==> src/rtl/inst_dispatch_n_pkg.sv <==
// Shared types and sizing for the N-wide dispatch stage.
// Holds the rename-lane, issue-bus and ROB-entry layouts, the pointer widths
// (with wrap bit) and the writeback-wakeup match helper.
package inst_dispatch_n_pkg;

   localparam int WIDTH     = 2;
   localparam int ROB_DEPTH = 16;
   localparam int SQ_DEPTH  = 16;
   localparam int WB_PORTS  = 2;
   localparam int PREG_W    = 6;

   localparam int ROB_PTR_W = $clog2(ROB_DEPTH) + 1;
   localparam int SQ_PTR_W  = $clog2(SQ_DEPTH) + 1;
   localparam int CNT_W     = $clog2(WIDTH) + 1;
   localparam int IDX_W     = (WIDTH > 1) ? $clog2(WIDTH) : 1;

   typedef logic [PREG_W-1:0]    reg_addr_t;
   typedef logic [ROB_PTR_W-1:0] rob_ptr_t;
   typedef logic [SQ_PTR_W-1:0]  sq_ptr_t;
   typedef logic [ROB_PTR_W-2:0] rob_idx_t;
   typedef logic [SQ_PTR_W-2:0]  sq_idx_t;

   typedef enum logic [1:0] {
      Inst_Invalid  = 2'd0,
      Inst_Wait     = 2'd1,
      Inst_Complete = 2'd2
   } inst_state_e;

   typedef struct packed {
      logic        ex;
      logic [4:0]  code;
   } exception_t;

   typedef struct packed {
      logic [31:0] raw;
      logic        rf_we;
      logic [4:0]  dest;
   } inst_t;

   typedef struct packed {
      logic        valid;
      logic [31:0] pc;
      inst_t       inst;
      reg_addr_t   phy_dest;
      reg_addr_t   phy_src1;
      reg_addr_t   phy_src2;
      logic        src1_ready;
      logic        src2_ready;
      reg_addr_t   old_dest;
      logic        is_store_op;
      logic        is_movc;
      logic        is_priv;
      logic        is_eret;
      logic        br_taken;
      logic [3:0]  bpu_entry;
      exception_t  exception;
   } rename_lane_t;

   typedef struct packed {
      logic        valid;
      logic [31:0] pc;
      inst_t       inst;
      reg_addr_t   phy_dest;
      reg_addr_t   phy_src1;
      reg_addr_t   phy_src2;
      logic        src1_ready;
      logic        src2_ready;
      rob_idx_t    rob_entry_num;
      sq_idx_t     store_num;
      sq_idx_t     pre_store;
      logic        pre_store_ready;
      logic        is_store_op;
      logic        is_movc;
      logic        is_priv;
      logic        is_eret;
      logic        br_taken;
      logic [3:0]  bpu_entry;
   } decode_to_issue_bus_t;

   typedef struct packed {
      inst_state_e state;
      logic [31:0] pc;
      logic [4:0]  dest;
      reg_addr_t   phy_dest;
      reg_addr_t   old_dest;
      logic        is_store_op;
      logic        is_priv;
      logic        is_eret;
      logic        br_taken;
      logic [3:0]  bpu_entry;
      exception_t  exception;
      logic [31:0] verify_result;
   } rob_entry_t;

   // True when any valid writeback port names this physical register.
   // Register 0 is the hard-wired ready register and is never woken.
   function automatic logic wake_hit(input reg_addr_t                 preg,
                                     input logic [WB_PORTS-1:0]       wb_v,
                                     input reg_addr_t [WB_PORTS-1:0]  wb_p);
      logic hit;
      hit = 1'b0;
      for (int j = 0; j < WB_PORTS; j++) begin
         hit = hit | (wb_v[j] && (wb_p[j] == preg) && (preg != '0));
      end
      return hit;
   endfunction

endpackage

==> src/rtl/inst_dispatch_n_dispatch_compact.sv <==
// Combinational compaction network for a dispatch group.
// Inputs : valid_i / store_i   per rename lane.
// Outputs: src_idx_o[k]  rename lane feeding output lane k
//          occ_o[k]      output lane k is occupied (k < n)
//          st_pre_o[k]   older valid stores ahead of output lane k
//          n_o / s_o     valid-lane and valid-store counts for the group
module dispatch_compact
   import inst_dispatch_n_pkg::*;
(
   input  logic [WIDTH-1:0]            valid_i,
   input  logic [WIDTH-1:0]            store_i,
   output logic [WIDTH-1:0][IDX_W-1:0] src_idx_o,
   output logic [WIDTH-1:0]            occ_o,
   output logic [WIDTH-1:0][CNT_W-1:0] st_pre_o,
   output logic [CNT_W-1:0]            n_o,
   output logic [CNT_W-1:0]            s_o
);

   logic [WIDTH-1:0][CNT_W-1:0] vpre_s;
   logic [WIDTH-1:0][CNT_W-1:0] spre_s;

   // Exclusive prefix counts of valid lanes and valid stores per input lane
   always_comb begin
      logic [CNT_W-1:0] vc;
      logic [CNT_W-1:0] sc;
      vc = '0;
      sc = '0;
      for (int i = 0; i < WIDTH; i++) begin
         vpre_s[i] = vc;
         spre_s[i] = sc;
         vc = vc + (valid_i[i] ? CNT_W'(1) : CNT_W'(0));
         sc = sc + ((valid_i[i] && store_i[i]) ? CNT_W'(1) : CNT_W'(0));
      end
      n_o = vc;
      s_o = sc;
   end

   // Output lane k takes the valid input lane whose valid prefix equals k
   always_comb begin
      for (int k = 0; k < WIDTH; k++) begin
         src_idx_o[k] = '0;
         occ_o[k]     = 1'b0;
         st_pre_o[k]  = '0;
         for (int i = 0; i < WIDTH; i++) begin
            logic hit;
            hit          = valid_i[i] && (vpre_s[i] == CNT_W'(k));
            src_idx_o[k] = hit ? IDX_W'(i) : src_idx_o[k];
            occ_o[k]     = hit ? 1'b1      : occ_o[k];
            st_pre_o[k]  = hit ? spre_s[i] : st_pre_o[k];
         end
      end
   end

endmodule

==> src/rtl/inst_dispatch_n.sv <==
// N-wide registered dispatch stage between rename and issue queue / ROB.
// Compacts valid lanes, allocates ROB and store-queue numbers from its own
// speculative tails, checks capacity for the whole group, holds the group
// under back-pressure while snooping writeback wakeups, restores tails on flush.
// Ports: clk/reset (sync, active-high); flush + flush_*_tail restore values;
//        rob_head/store_head committed heads with wrap bit;
//        in_valid/in_ready/in_lane rename handshake; wb_valid/wb_preg wakeups;
//        out_valid/out_accept output handshake; decode_to_issue_bus,
//        map_to_rob_bus, out_cnt registered group outputs.
module inst_dispatch_n
   import inst_dispatch_n_pkg::*;
(
   input  logic                               clk,
   input  logic                               reset,
   input  logic                               flush,
   input  rob_ptr_t                           flush_rob_tail,
   input  sq_ptr_t                            flush_store_tail,
   input  rob_ptr_t                           rob_head,
   input  sq_ptr_t                            store_head,
   input  logic                               in_valid,
   output logic                               in_ready,
   input  rename_lane_t [WIDTH-1:0]           in_lane,
   input  logic [WB_PORTS-1:0]                wb_valid,
   input  reg_addr_t [WB_PORTS-1:0]           wb_preg,
   output logic                               out_valid,
   input  logic                               out_accept,
   output decode_to_issue_bus_t [WIDTH-1:0]   decode_to_issue_bus,
   output rob_entry_t [WIDTH-1:0]             map_to_rob_bus,
   output logic [CNT_W-1:0]                   out_cnt
);

   localparam int RN_W = ROB_PTR_W + 1;
   localparam int SN_W = SQ_PTR_W + 1;

   rob_ptr_t                         rob_tail_q, rob_tail_d;
   sq_ptr_t                          store_tail_q, store_tail_d;
   logic                             out_valid_q, out_valid_d;
   logic [CNT_W-1:0]                 cnt_q, cnt_d;
   decode_to_issue_bus_t [WIDTH-1:0] d2i_q, d2i_d, d2i_new_s;
   rob_entry_t [WIDTH-1:0]           rob_q, rob_d, rob_new_s;

   logic [WIDTH-1:0]            lane_v_s, lane_st_s, occ_s;
   logic [WIDTH-1:0][IDX_W-1:0] src_idx_s;
   logic [WIDTH-1:0][CNT_W-1:0] st_pre_s;
   logic [CNT_W-1:0]            n_s, s_s;
   rob_ptr_t                    rob_occ_s;
   sq_ptr_t                     sq_occ_s;
   logic                        room_s, accept_s;

   // Per-lane valid and store flags for the compaction network
   always_comb begin
      for (int i = 0; i < WIDTH; i++) begin
         lane_v_s[i]  = in_lane[i].valid;
         lane_st_s[i] = in_lane[i].is_store_op;
      end
   end

   dispatch_compact u_compact (
      .valid_i   (lane_v_s),
      .store_i   (lane_st_s),
      .src_idx_o (src_idx_s),
      .occ_o     (occ_s),
      .st_pre_o  (st_pre_s),
      .n_o       (n_s),
      .s_o       (s_s)
   );

   // Whole-group capacity check; occupancy subtraction wraps with the pointer width
   always_comb begin
      rob_occ_s = rob_tail_q - rob_head;
      sq_occ_s  = store_tail_q - store_head;
      room_s    = (({1'b0, rob_occ_s} + RN_W'(n_s)) <= RN_W'(ROB_DEPTH)) &&
                  (({1'b0, sq_occ_s}  + SN_W'(s_s)) <= SN_W'(SQ_DEPTH));
      in_ready  = !flush && room_s && (!out_valid_q || out_accept);
      accept_s  = in_valid && in_ready;
   end

   // Build the compacted group with allocated numbers and incoming wakeups
   always_comb begin
      logic         ex_seen;
      rename_lane_t ln;
      rob_ptr_t     rnum;
      sq_ptr_t      snum;
      sq_ptr_t      pnum;
      ex_seen = 1'b0;
      for (int k = 0; k < WIDTH; k++) begin
         ln   = in_lane[src_idx_s[k]];
         rnum = rob_tail_q + ROB_PTR_W'(k);
         snum = store_tail_q + SQ_PTR_W'(st_pre_s[k]);
         pnum = snum - SQ_PTR_W'(1);
         d2i_new_s[k] = '0;
         rob_new_s[k] = '0;
         if (occ_s[k]) begin
            // an exception in this or any older lane blocks issue for the rest
            ex_seen = ex_seen | ln.exception.ex;
            d2i_new_s[k].valid           = ~ex_seen;
            d2i_new_s[k].pc              = ln.pc;
            d2i_new_s[k].inst            = ln.inst;
            d2i_new_s[k].phy_dest        = ln.phy_dest;
            d2i_new_s[k].phy_src1        = ln.phy_src1;
            d2i_new_s[k].phy_src2        = ln.phy_src2;
            d2i_new_s[k].src1_ready      = ln.src1_ready | wake_hit(ln.phy_src1, wb_valid, wb_preg);
            d2i_new_s[k].src2_ready      = ln.src2_ready | wake_hit(ln.phy_src2, wb_valid, wb_preg);
            d2i_new_s[k].rob_entry_num   = rnum[ROB_PTR_W-2:0];
            d2i_new_s[k].store_num       = snum[SQ_PTR_W-2:0];
            d2i_new_s[k].pre_store       = pnum[SQ_PTR_W-2:0];
            d2i_new_s[k].pre_store_ready = (store_head == store_tail_q) && (st_pre_s[k] == '0);
            d2i_new_s[k].is_store_op     = ln.is_store_op;
            d2i_new_s[k].is_movc         = ln.is_movc;
            d2i_new_s[k].is_priv         = ln.is_priv;
            d2i_new_s[k].is_eret         = ln.is_eret;
            d2i_new_s[k].br_taken        = ln.br_taken;
            d2i_new_s[k].bpu_entry       = ln.bpu_entry;
            rob_new_s[k].state           = ln.exception.ex ? Inst_Complete : Inst_Wait;
            rob_new_s[k].pc              = ln.pc;
            rob_new_s[k].dest            = ln.inst.rf_we ? ln.inst.dest : 5'd0;
            rob_new_s[k].phy_dest        = ln.phy_dest;
            rob_new_s[k].old_dest        = ln.old_dest;
            rob_new_s[k].is_store_op     = ln.is_store_op;
            rob_new_s[k].is_priv         = ln.is_priv;
            rob_new_s[k].is_eret         = ln.is_eret;
            rob_new_s[k].br_taken        = ln.br_taken;
            rob_new_s[k].bpu_entry       = ln.bpu_entry;
            rob_new_s[k].exception       = ln.exception;
            rob_new_s[k].verify_result   = 32'd0;
         end else begin
            rob_new_s[k].state = Inst_Invalid;
         end
      end
   end

   // Next state: flush beats accept, accept beats consume, otherwise hold with wakeup
   always_comb begin
      out_valid_d  = out_valid_q;
      cnt_d        = cnt_q;
      d2i_d        = d2i_q;
      rob_d        = rob_q;
      rob_tail_d   = rob_tail_q;
      store_tail_d = store_tail_q;
      if (flush) begin
         out_valid_d  = 1'b0;
         rob_tail_d   = flush_rob_tail;
         store_tail_d = flush_store_tail;
      end else if (accept_s) begin
         out_valid_d  = (n_s != '0);
         cnt_d        = n_s;
         d2i_d        = d2i_new_s;
         rob_d        = rob_new_s;
         rob_tail_d   = rob_tail_q + ROB_PTR_W'(n_s);
         store_tail_d = store_tail_q + SQ_PTR_W'(s_s);
      end else if (out_accept) begin
         out_valid_d = 1'b0;
      end else if (out_valid_q) begin
         for (int k = 0; k < WIDTH; k++) begin
            d2i_d[k].src1_ready = d2i_q[k].src1_ready | wake_hit(d2i_q[k].phy_src1, wb_valid, wb_preg);
            d2i_d[k].src2_ready = d2i_q[k].src2_ready | wake_hit(d2i_q[k].phy_src2, wb_valid, wb_preg);
         end
      end else begin
         out_valid_d = out_valid_q;
      end
   end

   // State register with synchronous reset
   always_ff @(posedge clk) begin
      if (reset) begin
         out_valid_q  <= 1'b0;
         cnt_q        <= '0;
         d2i_q        <= '0;
         rob_q        <= '0;
         rob_tail_q   <= '0;
         store_tail_q <= '0;
      end else begin
         out_valid_q  <= out_valid_d;
         cnt_q        <= cnt_d;
         d2i_q        <= d2i_d;
         rob_q        <= rob_d;
         rob_tail_q   <= rob_tail_d;
         store_tail_q <= store_tail_d;
      end
   end

   assign out_valid           = out_valid_q;
   assign out_cnt             = cnt_q;
   assign decode_to_issue_bus = d2i_q;
   assign map_to_rob_bus      = rob_q;

endmodule

==> config.mk <==
export PLATFORM = ihp-sg13g2
export DESIGN_NAME = inst_dispatch_n
export DESIGN_NICKNAME = d
export VERILOG_FILES = /design/src/rtl/inst_dispatch_n_pkg.sv /design/src/rtl/inst_dispatch_n_dispatch_compact.sv /design/src/rtl/inst_dispatch_n.sv
export SDC_FILE = /design/constraint.sdc
export NUM_CORES = 1
export LEC_CHECK = 0
export BUFFER_PORTS_ARGS = -buffer_cell sg13g2_buf_1
export CAP_MARGIN = 40
export CORE_ASPECT_RATIO = 1.5
export CORE_MARGIN = 24
export CORE_UTILIZATION = 55
export CTS_CLUSTER_SIZE = 4
export DETAILED_ROUTE_END_ITERATION = 8
export PLACE_DENSITY = 0.93
export SETUP_SLACK_MARGIN = 0.5
export SLEW_MARGIN = 20
export SYNTH_ARGS = -nofsm -noshare
export SYNTH_HDL_FRONTEND = slang
export SYNTH_SLANG_ARGS = --single-unit
==> constraint.sdc <==
create_clock -name clk -period 3.9 [get_ports clk]
set_clock_uncertainty 0.1 [all_clocks]
set_input_delay 0.195 -clock clk [delete_from_list [all_inputs] [get_ports clk]]
set_output_delay 0.195 -clock clk [all_outputs]
set_load 0.02 [all_outputs]
==> ihp-sg13g2_excerpts/config.mk <==
# Some lines of ihp-sg13g2/config.mk
# The design's config.mk overrides what is set with ?=.
export DONT_USE_CELLS += \
sg13g2_lgcp_1 \
sg13g2_sighold \
sg13g2_slgcp_1 \
sg13g2_dfrbp_2
export CORE_MARGIN ?= 17.5
export PLACE_DENSITY ?= 0.65
export MIN_ROUTING_LAYER    ?= Metal2
export MAX_ROUTING_LAYER    ?= Metal5
==> ihp-sg13g2_excerpts/tech.lef <==
# Some lines of ihp-sg13g2/lef/sg13g2_tech.lef
LAYER Metal1
  TYPE ROUTING ;
  DIRECTION HORIZONTAL ;
  PITCH 0.42 ;
  WIDTH 0.16 ;
END Metal1
LAYER Metal2
  TYPE ROUTING ;
  DIRECTION VERTICAL ;
  PITCH 0.48 ;
  WIDTH 0.20 ;
END Metal2
LAYER Metal3
  TYPE ROUTING ;
  DIRECTION HORIZONTAL ;
  PITCH 0.42 ;
  WIDTH 0.20 ;
END Metal3
LAYER Metal4
  TYPE ROUTING ;
  DIRECTION VERTICAL ;
  PITCH 0.48 ;
  WIDTH 0.20 ;
END Metal4
LAYER Metal5
  TYPE ROUTING ;
  DIRECTION HORIZONTAL ;
  PITCH 0.42 ;
  WIDTH 0.20 ;
END Metal5
# Some lines of ihp-sg13g2/lef/sg13g2_stdcell.lef
SITE CoreSite
  CLASS CORE ;
  SIZE 0.48 BY 3.78 ;
END CoreSite
==> ihp-sg13g2_excerpts/setRC.tcl <==
# Some lines of ihp-sg13g2/setRC.tcl
# kohm/um and pF/um, for estimates until the routed wires are extracted.
set_layer_rc -layer Metal2 -resistance 2.53519E-03 -capacitance 1.69121E-04
set_layer_rc -layer Metal3 -resistance 1.54329E-03 -capacitance 1.82832E-04
set_layer_rc -layer Metal4 -resistance 6.31424E-04 -capacitance 1.66454E-04
set_layer_rc -layer Metal5 -resistance 6.84051E-04 -capacitance 8.57431E-05
set_wire_rc -signal -resistance 2.07259E-03 -capacitance 1.73072E-04
set_wire_rc -clock -resistance 2.48603E-03 -capacitance 1.44812E-04
==> ihp-sg13g2_excerpts/cells.lib <==
/* Excerpt of the cell library that the flow read, with its values unchanged. Cells: for some kinds
   of gate, the type with the most instances after synthesis of the first run. It also covers part
   of the worst setup path after layout of the first run. Some of that path's arcs have their delay
   table, in full. Where several tables fit an arc's edges, the slowest sets its delay; tables that
   set no delay on this path are left out. Other cells, attributes and tables are omitted. */
/* ihp-sg13g2/lib/sg13g2_stdcell_typ_1p20V_25C.lib */
library (sg13g2_stdcell_typ_1p20V_25C) {
  delay_model : table_lookup;
  capacitive_load_unit (1,pf);
  leakage_power_unit : "1pW";
  time_unit : "1ns";
  voltage_unit : "1V";
  nom_temperature : 25;
  nom_voltage : 1.2;
  operating_conditions (sg13g2_stdcell_typ_1p20V_25C) {
    process : 1;
    temperature : 25;
    voltage : 1.2;
  }
  lu_table_template (TIMING_DELAY_7x7ds1) {
    variable_1 : input_net_transition;
    variable_2 : total_output_net_capacitance;
  }
  cell (sg13g2_a21oi_1) {
    area : 9.072;
    cell_leakage_power : 114.477;
    pin (Y) {
      direction : "output";
      function : "!((A1*A2)+B1)";
      max_capacitance : 0.3;
    }
    pin (A1) {
      direction : "input";
      capacitance : 0.00301392;
    }
    pin (A2) {
      direction : "input";
      capacitance : 0.00304949;
    }
    pin (B1) {
      direction : "input";
      capacitance : 0.00287829;
    }
  }
  cell (sg13g2_a221oi_1) {
    area : 14.5152;
    pin (Y) {
      direction : "output";
      function : "!((A1*A2)+(B1*B2)+C1)";
      max_capacitance : 0.3;
      timing () {
        related_pin : "C1";
        timing_sense : negative_unate;
        timing_type : combinational;
        when : "(!A1 * !A2 * B1 * !B2)";
        cell_rise (TIMING_DELAY_7x7ds1) {
          index_1 ("0.0186, 0.0966, 0.174, 0.3294, 0.6408, 1.263, 2.5074");
          index_2 ("0.001, 0.0234, 0.039, 0.0648, 0.108, 0.18, 0.3");
          values ( \
            "0.0608354, 0.227885, 0.341697, 0.529318, 0.843513, 1.36626, 2.23792", \
            "0.0892334, 0.26018, 0.37449, 0.563122, 0.87719, 1.40026, 2.27207", \
            "0.109292, 0.292247, 0.406441, 0.594483, 0.909389, 1.43285, 2.30499", \
            "0.137198, 0.353747, 0.473468, 0.66322, 0.977477, 1.50082, 2.3732", \
            "0.175883, 0.451569, 0.591102, 0.796462, 1.11776, 1.64131, 2.51338", \
            "0.228116, 0.588272, 0.763505, 1.01112, 1.37087, 1.91693, 2.78838", \
            "0.29925, 0.771963, 1.00366, 1.3207, 1.76815, 2.39893, 3.33436" \
          );
        }
      }
    }
    pin (A1) {
      direction : "input";
      capacitance : 0.00296655;
    }
    pin (A2) {
      direction : "input";
      capacitance : 0.00300247;
    }
    pin (B1) {
      direction : "input";
      capacitance : 0.00292453;
    }
    pin (B2) {
      direction : "input";
      capacitance : 0.00302059;
    }
    pin (C1) {
      direction : "input";
      capacitance : 0.0028559;
    }
  }
  cell (sg13g2_buf_1) {
    area : 7.2576;
    cell_leakage_power : 110.317;
    pin (X) {
      direction : "output";
      function : "A";
      max_capacitance : 0.3;
    }
    pin (A) {
      direction : "input";
      capacitance : 0.00226339;
    }
  }
  cell (sg13g2_dfrbpq_1) {
    area : 48.9888;
    cell_leakage_power : 510.516;
    pin (Q) {
      direction : "output";
      function : "IQ";
      max_capacitance : 0.3;
    }
    pin (CLK) {
      direction : "input";
      capacitance : 0.00276968;
    }
    pin (D) {
      direction : "input";
      capacitance : 0.00141962;
    }
    pin (RESET_B) {
      direction : "input";
      capacitance : 0.00508666;
    }
    ff (IQ,IQN) {
      clear : "RESET_B'";
      clocked_on : "CLK";
      next_state : "D";
    }
  }
  cell (sg13g2_nand3_1) {
    area : 9.072;
    pin (Y) {
      direction : "output";
      function : "!(A*B*C)";
      max_capacitance : 0.3;
      timing () {
        related_pin : "B";
        timing_sense : negative_unate;
        timing_type : combinational;
        cell_fall (TIMING_DELAY_7x7ds1) {
          index_1 ("0.0186, 0.0966, 0.174, 0.3294, 0.6408, 1.263, 2.5074");
          index_2 ("0.001, 0.0234, 0.039, 0.0648, 0.108, 0.18, 0.3");
          values ( \
            "0.0533148, 0.188643, 0.281644, 0.435409, 0.692412, 1.12095, 1.83511", \
            "0.0793009, 0.223065, 0.316535, 0.470481, 0.727995, 1.15692, 1.87092", \
            "0.0964369, 0.254611, 0.349713, 0.504202, 0.761771, 1.19054, 1.9057", \
            "0.119542, 0.308527, 0.411013, 0.569884, 0.82877, 1.25777, 1.97299", \
            "0.151558, 0.395689, 0.514605, 0.689952, 0.960926, 1.39386, 2.10871", \
            "0.19783, 0.52577, 0.675432, 0.886294, 1.19177, 1.65365, 2.38264", \
            "0.268195, 0.709684, 0.911292, 1.18024, 1.55747, 2.09096, 2.88425" \
          );
        }
      }
    }
    pin (A) {
      direction : "input";
      capacitance : 0.00287977;
    }
    pin (B) {
      direction : "input";
      capacitance : 0.00300949;
    }
    pin (C) {
      direction : "input";
      capacitance : 0.00297917;
    }
  }
  cell (sg13g2_or2_1) {
    area : 9.072;
    pin (X) {
      direction : "output";
      function : "(A+B)";
      max_capacitance : 0.3;
      timing () {
        related_pin : "B";
        timing_sense : positive_unate;
        timing_type : combinational;
        cell_fall (TIMING_DELAY_7x7ds1) {
          index_1 ("0.0186, 0.0966, 0.174, 0.3294, 0.6408, 1.263, 2.5074");
          index_2 ("0.001, 0.0234, 0.039, 0.0648, 0.108, 0.18, 0.3");
          values ( \
            "0.0860163, 0.150795, 0.186651, 0.244755, 0.340859, 0.500857, 0.767174", \
            "0.117977, 0.183621, 0.219802, 0.277703, 0.373874, 0.533891, 0.800031", \
            "0.140645, 0.207804, 0.244218, 0.302437, 0.398807, 0.558768, 0.825166", \
            "0.173712, 0.24389, 0.280525, 0.338969, 0.435678, 0.595908, 0.862273", \
            "0.219241, 0.296161, 0.333912, 0.39195, 0.488291, 0.648049, 0.914875", \
            "0.278542, 0.368128, 0.406942, 0.465618, 0.561354, 0.720658, 0.987016", \
            "0.355177, 0.464747, 0.507278, 0.568846, 0.667107, 0.827075, 1.09223" \
          );
        }
      }
    }
    pin (A) {
      direction : "input";
      capacitance : 0.00246875;
    }
    pin (B) {
      direction : "input";
      capacitance : 0.00229712;
    }
  }
}
### The excerpt's cells in the synthesized netlist of the first run

Instances and area
* dfrbpq_1: count 274, area 13422.9 sq um
* buf_1: count 272, area 1974.1 sq um
* a21oi_1: count 203, area 1841.6 sq um
* nand3_1: count 158, area 1433.4 sq um
* a221oi_1: count 108, area 1567.6 sq um
* or2_1: count 11, area 99.8 sq um
* types not in the excerpt (31): count 888, area 9143.7 sq um
* total: count 1914, area 29483.1 sq um

### Slew, load and delay along the final worst setup path of the first run

With extracted wires. A load is pins plus wire; the timer also models wire resistance, so a delay can differ from the table's value at that load.

* path kind: reg-to-reg
* launch clock arrival: 0.3171 ns

Arc by arc
* dfrbpq_1: pins CLK -> Q, edge in and out rise -> fall, wire delay to the input 0.0000 ns, slew at the input 0.0202 ns, fanout 4, load 0.0197 pF, cell delay 0.2005 ns, arrival at the output 0.5176 ns
* nand2b_1: pins A_N -> Y, edge in and out fall -> fall, wire delay to the input 0.0004 ns, slew at the input 0.0681 ns, fanout 3, load 0.0147 pF, cell delay 0.1421 ns, arrival at the output 0.6601 ns
* o21ai_1: pins A1 -> Y, edge in and out fall -> rise, wire delay to the input 0.0001 ns, slew at the input 0.0976 ns, fanout 2, load 0.0138 pF, cell delay 0.1870 ns, arrival at the output 0.8472 ns
* buf_1: pins A -> X, edge in and out rise -> rise, wire delay to the input 0.0001 ns, slew at the input 0.1672 ns, fanout 8, load 0.0389 pF, cell delay 0.2118 ns, arrival at the output 1.0592 ns
* a21oi_1: pins A2 -> Y, edge in and out rise -> fall, wire delay to the input 0.0006 ns, slew at the input 0.1642 ns, fanout 1, load 0.0051 pF, cell delay 0.1098 ns, arrival at the output 1.1697 ns
* or2_1: pins B -> X, edge in and out fall -> fall, wire delay to the input 0.0001 ns, slew at the input 0.0678 ns, fanout 1, load 0.0051 pF, cell delay 0.1182 ns, arrival at the output 1.2879 ns
* o21ai_1: pins A1 -> Y, edge in and out fall -> rise, wire delay to the input 0.0000 ns, slew at the input 0.0339 ns, fanout 2, load 0.0081 pF, cell delay 0.1223 ns, arrival at the output 1.4103 ns
* nand3_1: pins B -> Y, edge in and out rise -> fall, wire delay to the input 0.0001 ns, slew at the input 0.1193 ns, fanout 7, load 0.0374 pF, cell delay 0.3159 ns, arrival at the output 1.7262 ns
* or2_1: pins B -> X, edge in and out fall -> fall, wire delay to the input 0.0011 ns, slew at the input 0.3223 ns, fanout 8, load 0.0689 pF, cell delay 0.3456 ns, arrival at the output 2.0729 ns
* buf_1: pins A -> X, edge in and out fall -> fall, wire delay to the input 0.0019 ns, slew at the input 0.2224 ns, fanout 8, load 0.0355 pF, cell delay 0.2000 ns, arrival at the output 2.2748 ns
* buf_1: pins A -> X, edge in and out fall -> fall, wire delay to the input 0.0006 ns, slew at the input 0.1167 ns, fanout 6, load 0.0353 pF, cell delay 0.1741 ns, arrival at the output 2.4495 ns
* buf_1: pins A -> X, edge in and out fall -> fall, wire delay to the input 0.0003 ns, slew at the input 0.1150 ns, fanout 8, load 0.0531 pF, cell delay 0.2129 ns, arrival at the output 2.6626 ns
* buf_1: pins A -> X, edge in and out fall -> fall, wire delay to the input 0.0015 ns, slew at the input 0.1689 ns, fanout 8, load 0.0428 pF, cell delay 0.2051 ns, arrival at the output 2.8692 ns
* a221oi_1: pins C1 -> Y, edge in and out fall -> rise, wire delay to the input 0.0010 ns, slew at the input 0.1382 ns, fanout 1, load 0.0140 pF, cell delay 0.2032 ns, arrival at the output 3.0734 ns
* nor3_1: pins C -> Y, edge in and out rise -> fall, wire delay to the input 0.0003 ns, slew at the input 0.2339 ns, fanout 1, load 0.0106 pF, cell delay 0.1120 ns, arrival at the output 3.1857 ns

* arrival: 3.1859 ns
* required time: 3.9773 ns
* path slack: 0.7914 ns

==> results of run 1 <==
==> synthesized netlist by cell type, drive strengths merged <==
cell type,count
inv,28
tielo,1
dfrbpq,274
and4,5
and3,2
nand3,158
or3,1
nor2,124
a21o,5
a221oi,108
nor2b,36
nand3b,9
o21ai,42
xor2,44
xnor2,60
tiehi,1
nand2b,25
or2,11
mux2,14
nand2,189
or4,8
nor3,136
nand4,25
nor4,19
a21oi,204
and2,14
a22oi,24
buf,347
==> sequential cells by signal, indices dropped and copies added, names as in the netlist <==
signal and count:
store_tail_q 5, out_cnt 2, rob_tail_q 5, decode_to_issue_bus 212
map_to_rob_bus 49, out_valid 1
==> repair_timing <==
item                                    4_1_cts  5_1_grt
gates resized for setup                       0        0
endpoints found under the setup margin        0        2
setup buffers                                 0        2
hold buffers                                102        2
endpoints found under the hold margin       106        2
==> final timing paths <==
check / startpoint / end / depth (start not counted)
worst max-delay path: rob_tail_q[0] / map_to_rob_bus[41] / 14
worst min-delay path: flush_store_tail[4] / store_tail_q[4] / 3
worst max register to register: rob_tail_q[0] / map_to_rob_bus[41] / 14
worst min register to register: decode_to_issue_bus[124] / decode_to_issue_bus[124] / 2
==> tightest hold or removal path, cell delays in order <==
cell	delay, ns
buf_1	0.07
a22oi_1	0.09
a21oi_1	0.07
==> report_power, final <==
| part | switching (mW) | total [mW] | internal [mW] |
|---|---|---|---|
| registers | 0.0489 | 3.96 | 3.91 |
| clock network | 1.39 | 4.98 | 3.60 |
| logic | 0.576 | 0.858 | 0.281 |
| total | 2.01 | 9.80 | 7.79 |
==> stage by stage <==
stage,util [%],area (um^2)
floorplan,-,31920
global placement,65.68,34660
detailed placement,65.68,34660
CTS,77.19,40730
global route,77.31,40800
finish,77.31,40800
==> routing by layer <==
metal,share of wire (%),global-route usage [%],vias up
Metal1,-,-,8542
Metal2,42,47.67,9735
Metal3,39,27.12,2579
Metal4,18,7.106,203
Metal5,0.89,0.06244,-
==> cells by family after synthesis <==
group,count (synthesis),synth area share (%)
xor gates and xnor gates,104,5.120
and+or+nand+nor,762,22.24
AOI/OAI and AO/OA,383,14.00
other,2,0.04923
muxes,14,0.8616
buffers and inverters,375,12.20
DFF,274,45.53
==> cell type report <==
class / count / area, um^2
flip-flops and latches: 274 / 13420
multi-input cells: 1263 / 12450
fillers: 1831 / 11970
repair buffers: 957 / 7907
clock buffers: 97 / 4400
tie cells: 338 / 2453
inverters: 28 / 154.2
clock inverters: 1 / 7.258
==> layout by cell type, fill, tap and decap left out, types with 44 or more instances in the layout <==
cell type	count
buf_1	851
dfrbpq_1	274
tiehi	274
a21oi_1	203
nand2_1	186
nand3_1	158
nor3_1	136
nor2_1	123
a221oi_1	108
dlygate4sd3_1	104
buf_16	97
tielo	64
xnor2_1	60
xor2_1	44
==> results.cfg, run 1 <==
[outcome]
status = finished with violations
violations = fanout limit

[route]
drc = 0
wl_per_cell_um = 41.37
first_pass_iters = 6
drt-total-wl_um = 122400
vias_per_cell = 7.119
drt_iter0_drc = 2908
dr_wl_metal4_um = 21890
metal2Wirelength_um = 51820
ant_nets = 0
dr_wl_metal3_um = 47560
vias = 21060

[synth]
syn_area_um2 = 29480
postSynthCellCount = 1914
synth-seq-cells = 274
yosys-top-cells-area = dfrbpq_1 46%, buf_1 6.7%, a21oi_1 6.2%
seq_area_frac_synth_pct = 45.53
synth_top_cell_by_area = dfrbpq_1
avgSynthCellArea_um2 = 15.40
synth_top_area_share_pct = 45.53
ys_warn_count = 1
synth.distinct_cells = 37

[clocking]
cts_root_buffer = buf_16
cts_buffers = 86
clock_sinks = 274
htree_levels = 4
max-clock-path-buffers = 3
clk_pin_slew_worst_paths_ns = 0.02
cts_tree = done
clk-insertion-delay-late_ns = 0.32

[worst_setup_path]
reg2reg_slack_ns = 0.79
slowest_delay_ns = 0.35
cpMaxStageDelayCell = or2_1
critPathCaptureType = flop
critPathArrivalTime_ns = 3.19
cp.buffers_inverters = 5
cp_common_cell = buf_1
worstPathCellList = nand2b_1 -> o21ai_1 -> buf_1 -> a21oi_1 -> or2_1 -> o21ai_1 -> nand3_1 -> or2_1 -> buf_1 -> buf_1 -> buf_1 -> buf_1 -> a221oi_1 -> nor3_1
critPathKind = reg2reg
worst-path-max-fanout = 8
cp-start-kind = flop
cp_top_family = simple AND/OR/NAND/NOR gates
cp.required_ns = 3.98

[placed_design]
portBuffers = 622
dp_cells = 2754
dp_hpwl_um = 78400
post-place-ws_ns = 1.057
globalplace.congestion = 0.6424

[grt]
grt_pass1_wl_um = 172000
grt_max_degree = 17
grt_pass1_vias = 19750
globalRouteOverflowTotal = 0
grt_usage_pct = 19.85
antenna_found_initial = 0

[timing]
hold_ws_ns = 0.04171
hold_viol = 0
period_share_pct = 79.71
worstMarginPinSlew_ns = 0.4352
fmax_ghz = 0.3217
period_needed_ns = 3.109
finalSetupViolCount = 0
worst_slack_ns = 0.7914
final_max_slew_viol_count = 0
relSlewSlack_pct = 82.64
drv_fanout = 1
finalSetupTns_ns = 0
rsz0062_at_grt = false

[die]
n_tap_cell = 0
die_w_um = 237.0
start_util_pct = 55.88
die-area_um2 = 78600
io_pins = 687
rows = 74
die_h_um = 331.6
core_area_um2 = 52770

[flow_run]
maxCapViolations = 0

[hold_path]
hold_class = in2reg

[power]
power_density_nw_per_um2 = 240.3
power.leakage_nw = 1126
vdd_ir_drop_max_v = 0.01264
power_mw = 9.802

[cells_and_area]
num-nets-final = 3211
fin_cells = 2958
antennaDiodeCount = 0
drive_gt1_share_pct = 3.617
syn_to_final_growth_pct = 38.36
(Power assumes the default switching activity.)
==> run 2, diff against run 1 <==
Settings changed: CORE_UTILIZATION 55 to 51, PLACE_DENSITY 0.93 to 0.87.
Clock period 3.9 ns to 2.9 ns, I/O delays scaled along.
==> run 2 against run 1 <==
Compared with the run above: the run still ends with fanout limit unresolved; combinational power is 45% higher; final cell count is 3.7% higher; routed wire length is 1.8% lower; register-to-register slack worse by 0.22 ns; die area is 6.5% higher.
==> results.cfg, run 2 (synthesis gave the netlist of run 1 again) <==
[power]
power_density_nw_per_um2 = 308.9
power.leakage_nw = 1319
power_mw = 13.20
vdd_ir_drop_max_v = 0.006781

[cells_and_area]
multi_input_area_um2 = 12520
fin_util_pct = 74.76
largest_register_ffs = 212
layout_common_cells = 806 x buf_1, 274 x tiehi, 273 x dfrbpq_1
mostFrequentLayoutCell = buf_1
num-nets-final = 3320
regArea_um2 = 13420
antennaDiodeCount = 0
fillCellCount = 2083
syn_to_final_growth_pct = 44.89
drive_gt1_share_pct = 5.869
design_area_um2 = 42720

[clocking]
htree_levels = 4
cts_root_buffer = buf_16
cts_buffers = 86
max-clock-path-buffers = 3
clk_pin_slew_worst_paths_ns = 0.02
clk-insertion-delay-late_ns = 0.33
cts_tree = done
clock_sinks = 274

[worst_setup_path]
cp.buffers_inverters = 6
worst-path-max-fanout = 8
cp_top_family = buffers and inverters
cp-start-kind = flop
cpMaxStageDelayCell = dfrbpq_1
critPathCaptureType = flop
slowest_delay_ns = 0.20
cp.required_ns = 2.97
worstPathCellList = nand2b_1 -> o21ai_1 -> buf_2 -> mux2_1 -> o21ai_1 -> a21oi_1 -> nand3_1 -> buf_4 -> or2_1 -> buf_4 -> buf_2 -> buf_2 -> buf_2 -> nand2_1 -> a21oi_1
cp_common_cell = buf_2
critPathArrivalTime_ns = 2.40
critPathKind = reg2reg

[route]
vias = 20800
first_pass_iters = 5
dr_wl_metal3_um = 46010
ant_nets = 0
metal2Wirelength_um = 54210
drt-total-wl_um = 120100
wl_per_cell_um = 39.17
drc = 0
vias_per_cell = 6.781
drt_iter0_drc = 3019
dr_wl_metal4_um = 19460

[flow_run]
maxCapViolations = 0

[placed_design]
globalplace.congestion = 0.6641
dp_hpwl_um = 77560
dpl-instance-area_um2 = 34830
portBuffers = 622
post-place-ws_ns = 0.3196

[hold_path]
hold_class = in2reg

[grt]
grt_pass1_wl_um = 163000
grt_usage_pct = 17.61
grt_pass1_vias = 18990
antenna_found_initial = 0
grt_max_degree = 17
globalRouteOverflowTotal = 0

[die]
die_h_um = 342.5
die-area_um2 = 83670
core_area_um2 = 57140
n_tap_cell = 0
io_pins = 687
rows = 77
start_util_pct = 51.60
die_w_um = 244.3

[timing]
relSlewSlack_pct = 86.02
worst_slack_ns = 0.5697
drv_fanout = 1
worstMarginPinSlew_ns = 0.3506
fmax_ghz = 0.4291
finalSetupTns_ns = 0
rsz0062_at_grt = true
period_share_pct = 80.35
hold_viol = 0
period_needed_ns = 2.330
final_max_slew_viol_count = 0
finalSetupViolCount = 0

[outcome]
status = finished with violations
violations = fanout limit
[run 2: cell count changes in the layout (fill, tap and decap cells not counted), moves of 3 or more]
cell | before | now
buf_2 | 1 | 46
buf_4 | 0 | 14
buf_1 | 851 | 806
a21oi_2 | 1 | 5
dlygate4sd3_1 | 104 | 196
nor3_2 | 0 | 6
buf_8 | 1 | 4
a21oi_1 | 203 | 199
nor3_1 | 136 | 130
[run 2: worst paths after layout]
kind                      startpoint                       end  slack (ns)  cells past startpoint
hold / removal           in_lane[73]   decode_to_issue_bus[74]        0.06                      3
setup reg to reg       rob_tail_q[0]  decode_to_issue_bus[198]        0.57                     15
setup / recovery       rob_tail_q[0]  decode_to_issue_bus[198]        0.57                     15
hold reg to reg   map_to_rob_bus[61]        map_to_rob_bus[61]        0.19                      2
[run 2: worst min-delay path, stage by stage]
cell      delay (ns)
buf_1           0.06
a221oi_1        0.16
nor3_1          0.06
[run 2: area by class of cell]
cell class / instances / share of cell area (%)
Inverter: 28 / 0.3610
Sequential cell: 274 / 31.42
Clock buffer: 97 / 10.30
Timing Repair Buffer: 1066 / 22.86
Tie cell: 338 / 5.742
Multi-Input combinational cell: 1263 / 29.30
Clock inverter: 1 / 0.01699
[run 2: through the flow]
step / hold WS, ns / instances
2_1_floorplan: 0.1543 / 2250
3_3_place_gp: 0.1806 / 2768
3_5_place_dp: 0.1826 / 2768
4_1_cts: 0.001942 / 3058
5_1_grt: 0.005054 / 3067
6_report: 0.05522 / 3067
[run 2: report_power, final]
| group | switching, mW | total (mW) | internal [mW] |
|---|---|---|---|
| clock | 1.79 | 6.63 | 4.84 |
| combinational | 0.778 | 1.24 | 0.465 |
| sequential | 0.0654 | 5.33 | 5.26 |
[run 2: metal layers]
metal	vias up	global-route usage [%]	share of wire (%)
Metal5	-	0.05019	0.37
Metal4	84	4.162	16
Metal3	2287	23.68	38
Metal2	9685	45.06	45
Metal1	8741	-	-
[run 2: repair_timing]
| item | CTS | global route |
|---|---|---|
| pin swaps | 2 | 9 |
| setup buffers | 3 | 2 |
| hold buffers | 189 | 7 |
| endpoints found under the setup margin | 148 | 194 |
| resized for setup | 1 | 74 |
| endpoints found under the hold margin | 195 | 7 |
==> run 3, diff against run 2 <==
Clock period 2.9 ns to 2.19 ns, I/O delays scaled along.
==> run 3 against run 2 <==
Compared with the run above: sequential share of layout area decreased by 2.3 points; clock power increased by 35%; via count increased by 11%; count of clock-buffer cells in the layout increased by 3; first-iteration DRC count increased by 21%; the flow finishes with violations (fanout limit, setup timing); non-clock buffer count increased by 74; largest power group unchanged; utilization increased by 6.0 points; power increased by 37%; sequential power increased by 32%; flip-flop and latch count unchanged.
==> results.cfg, run 3 (synthesis gave the netlist of run 1 again) <==
[worst_setup_path]
critPathArrivalTime_ns = 2.30
cp.required_ns = 2.23
worst-path-max-fanout = 8
cp-start-kind = flop
r2r_cells = 14
cpMaxStageDelayCell = a21oi_1
critPathCaptureType = flop
worstPathCellList = nor2b_1 -> o21ai_1 -> buf_4 -> o21ai_1 -> nand4_1 -> o21ai_1 -> nand3_1 -> buf_4 -> nor2_2 -> buf_8 -> buf_8 -> buf_4 -> nand3_1 -> a21oi_1
reg2reg_slack_ns = -0.07
slowest_delay_ns = 0.23
critPathKind = reg2reg

[cells_and_area]
antennaDiodeCount = 0
mostFrequentLayoutCell = buf_1
largest_register_ffs = 212
drive_gt1_share_pct = 10.97
num-nets-final = 3394
syn_to_final_growth_pct = 56.42
layout_common_cells = 807 x buf_1, 274 x tiehi, 271 x dfrbpq_1
fillCellCount = 1738
design_area_um2 = 46120

[power]
clkPwrFrac_pct = 49.7
power_density_nw_per_um2 = 391.8
power.leakage_nw = 1216
power_frac_seq_pct = 39.1
p_int_mw = 14.20
p_sw_mw = 3.869
power_mw = 18.07
vdd_ir_drop_max_v = 0.007377
swShare_pct = 21.41
pwr-share-comb_pct = 11.2

[timing]
final_max_slew_viol_count = 0
rsz0062_at_grt = true
relSlewSlack_pct = 85.76
drv_fanout = 1
hold_viol = 0
period_needed_ns = 2.257
hold_ws_ns = 0.01141
worst_slack_ns = -0.06669
fmax_ghz = 0.4431
finalSetupViolCount = 7
worstMarginPinSlew_ns = 0.3570
period_share_pct = 103.0

[grt]
grt_usage_pct = 20.58
grt_max_degree = 17
grt_pass1_wl_um = 187200
globalRouteOverflowTotal = 0
antenna_found_initial = 0
grt_pass1_vias = 20900

[placed_design]
dp_hpwl_um = 79610
dpl-instance-area_um2 = 35200
globalplace.congestion = 0.6668
portBuffers = 622
post-place-ws_ns = -0.003729

[die]
io_pins = 687
core_area_um2 = 57140
die-area_um2 = 83670
rows = 77
start_util_pct = 51.60
die_h_um = 342.5
n_tap_cell = 0
die_w_um = 244.3

[clocking]
clk_pin_slew_worst_paths_ns = 0.02
cts_root_buffer = buf_16
htree_levels = 4
max-clock-path-buffers = 3
cts_buffers = 86
cts_tree = done
clk-insertion-delay-late_ns = 0.32
clock_sinks = 274

[route]
drt_iter0_drc = 3652
vias = 23180
drc = 0
vias_per_cell = 7.372
first_pass_iters = 5
ant_nets = 0
wl_per_cell_um = 46.77
drt-total-wl_um = 147100

[flow_run]
maxCapViolations = 0

[outcome]
status = finished with violations
violations = fanout limit, setup timing

[hold_path]
holdPathStages = 3
hold_class = in2reg
## run 3: changes by cell type in the layout (fill, tap and decap cells not counted), sizes merged
| cell | previous run | this run |
|---|---|---|
| dlygate4sd3 | 196 | 213 |
| buf | 967 | 1027 |
## run 3: per-layer routing
layer,GRT usage (%),share of wire (%),routed length (um),vias to the layer above
Metal4,9.155,22,31710,304
Metal3,26.55,36,52970,3161
Metal1,-,-,-,8900
Metal2,49.70,41,60680,10810
Metal5,0.1297,1.2,1697,-
## run 3: repair_timing
action / in CTS / in global routing
endpoints found under the hold margin: 217 / 1
hold buffers: 212 / 1
resized for setup: 171 / 176
setup buffers: 18 / 23
pin swaps: 82 / 134
endpoints found under the setup margin: 275 / 275
## run 3: area by class of cell
class	instances	area (um^2)	share of cell area, %
Clock buffer	100	4422	9.587
Clock inverter	1	7.258	0.01574
Inverter	28	154.2	0.3344
Multi-Input combinational cell	1263	13110	28.44
Sequential cell	274	13430	29.12
Tie cell	338	2453	5.319
Timing Repair Buffer	1140	12540	27.19
## run 3: power by group through the flow
| stage | sequential, mW | clock (mW) | combinational [mW] |
|---|---|---|---|
| global placement | 7.08 | 0 | 1.24 |
| global route | 7.07 | 9.13 | 2.10 |
| CTS | 7.04 | 8.69 | 1.67 |
| finish | 7.06 | 8.98 | 2.03 |
| floorplan | 7.12 | 0 | 0.838 |
| detailed placement | 7.08 | 0 | 1.28 |
## run 3: metrics by stage
| stage | util, % | cells | setup TNS, ns |
|---|---|---|---|
| floorplan | - | 2250 | 0 |
| global placement | 61.61 | 2789 | 0 |
| detailed placement | 61.61 | 2789 | -0.003773 |
| CTS | 77.88 | 3120 | 0 |
| global route | 80.71 | 3144 | -3.440 |
| finish | 80.71 | 3144 | -0.2358 |
## run 3: worst paths after layout
path,end,start
max reg2reg,decode_to_issue_bus[184],rob_tail_q[1]
max,decode_to_issue_bus[184],rob_tail_q[1]
min,decode_to_issue_bus[115],in_lane[120]
min reg2reg,decode_to_issue_bus[19],decode_to_issue_bus[19]
## run 3: critical path: cells and delay by family (launching register included)
kind                   cells  cell delay (ns)
flip-flops                 1             0.18
buffers and inverters      5             0.57
AND/OR/NAND/NOR            5             0.58
AO/OA/AOI/OAI              4             0.64
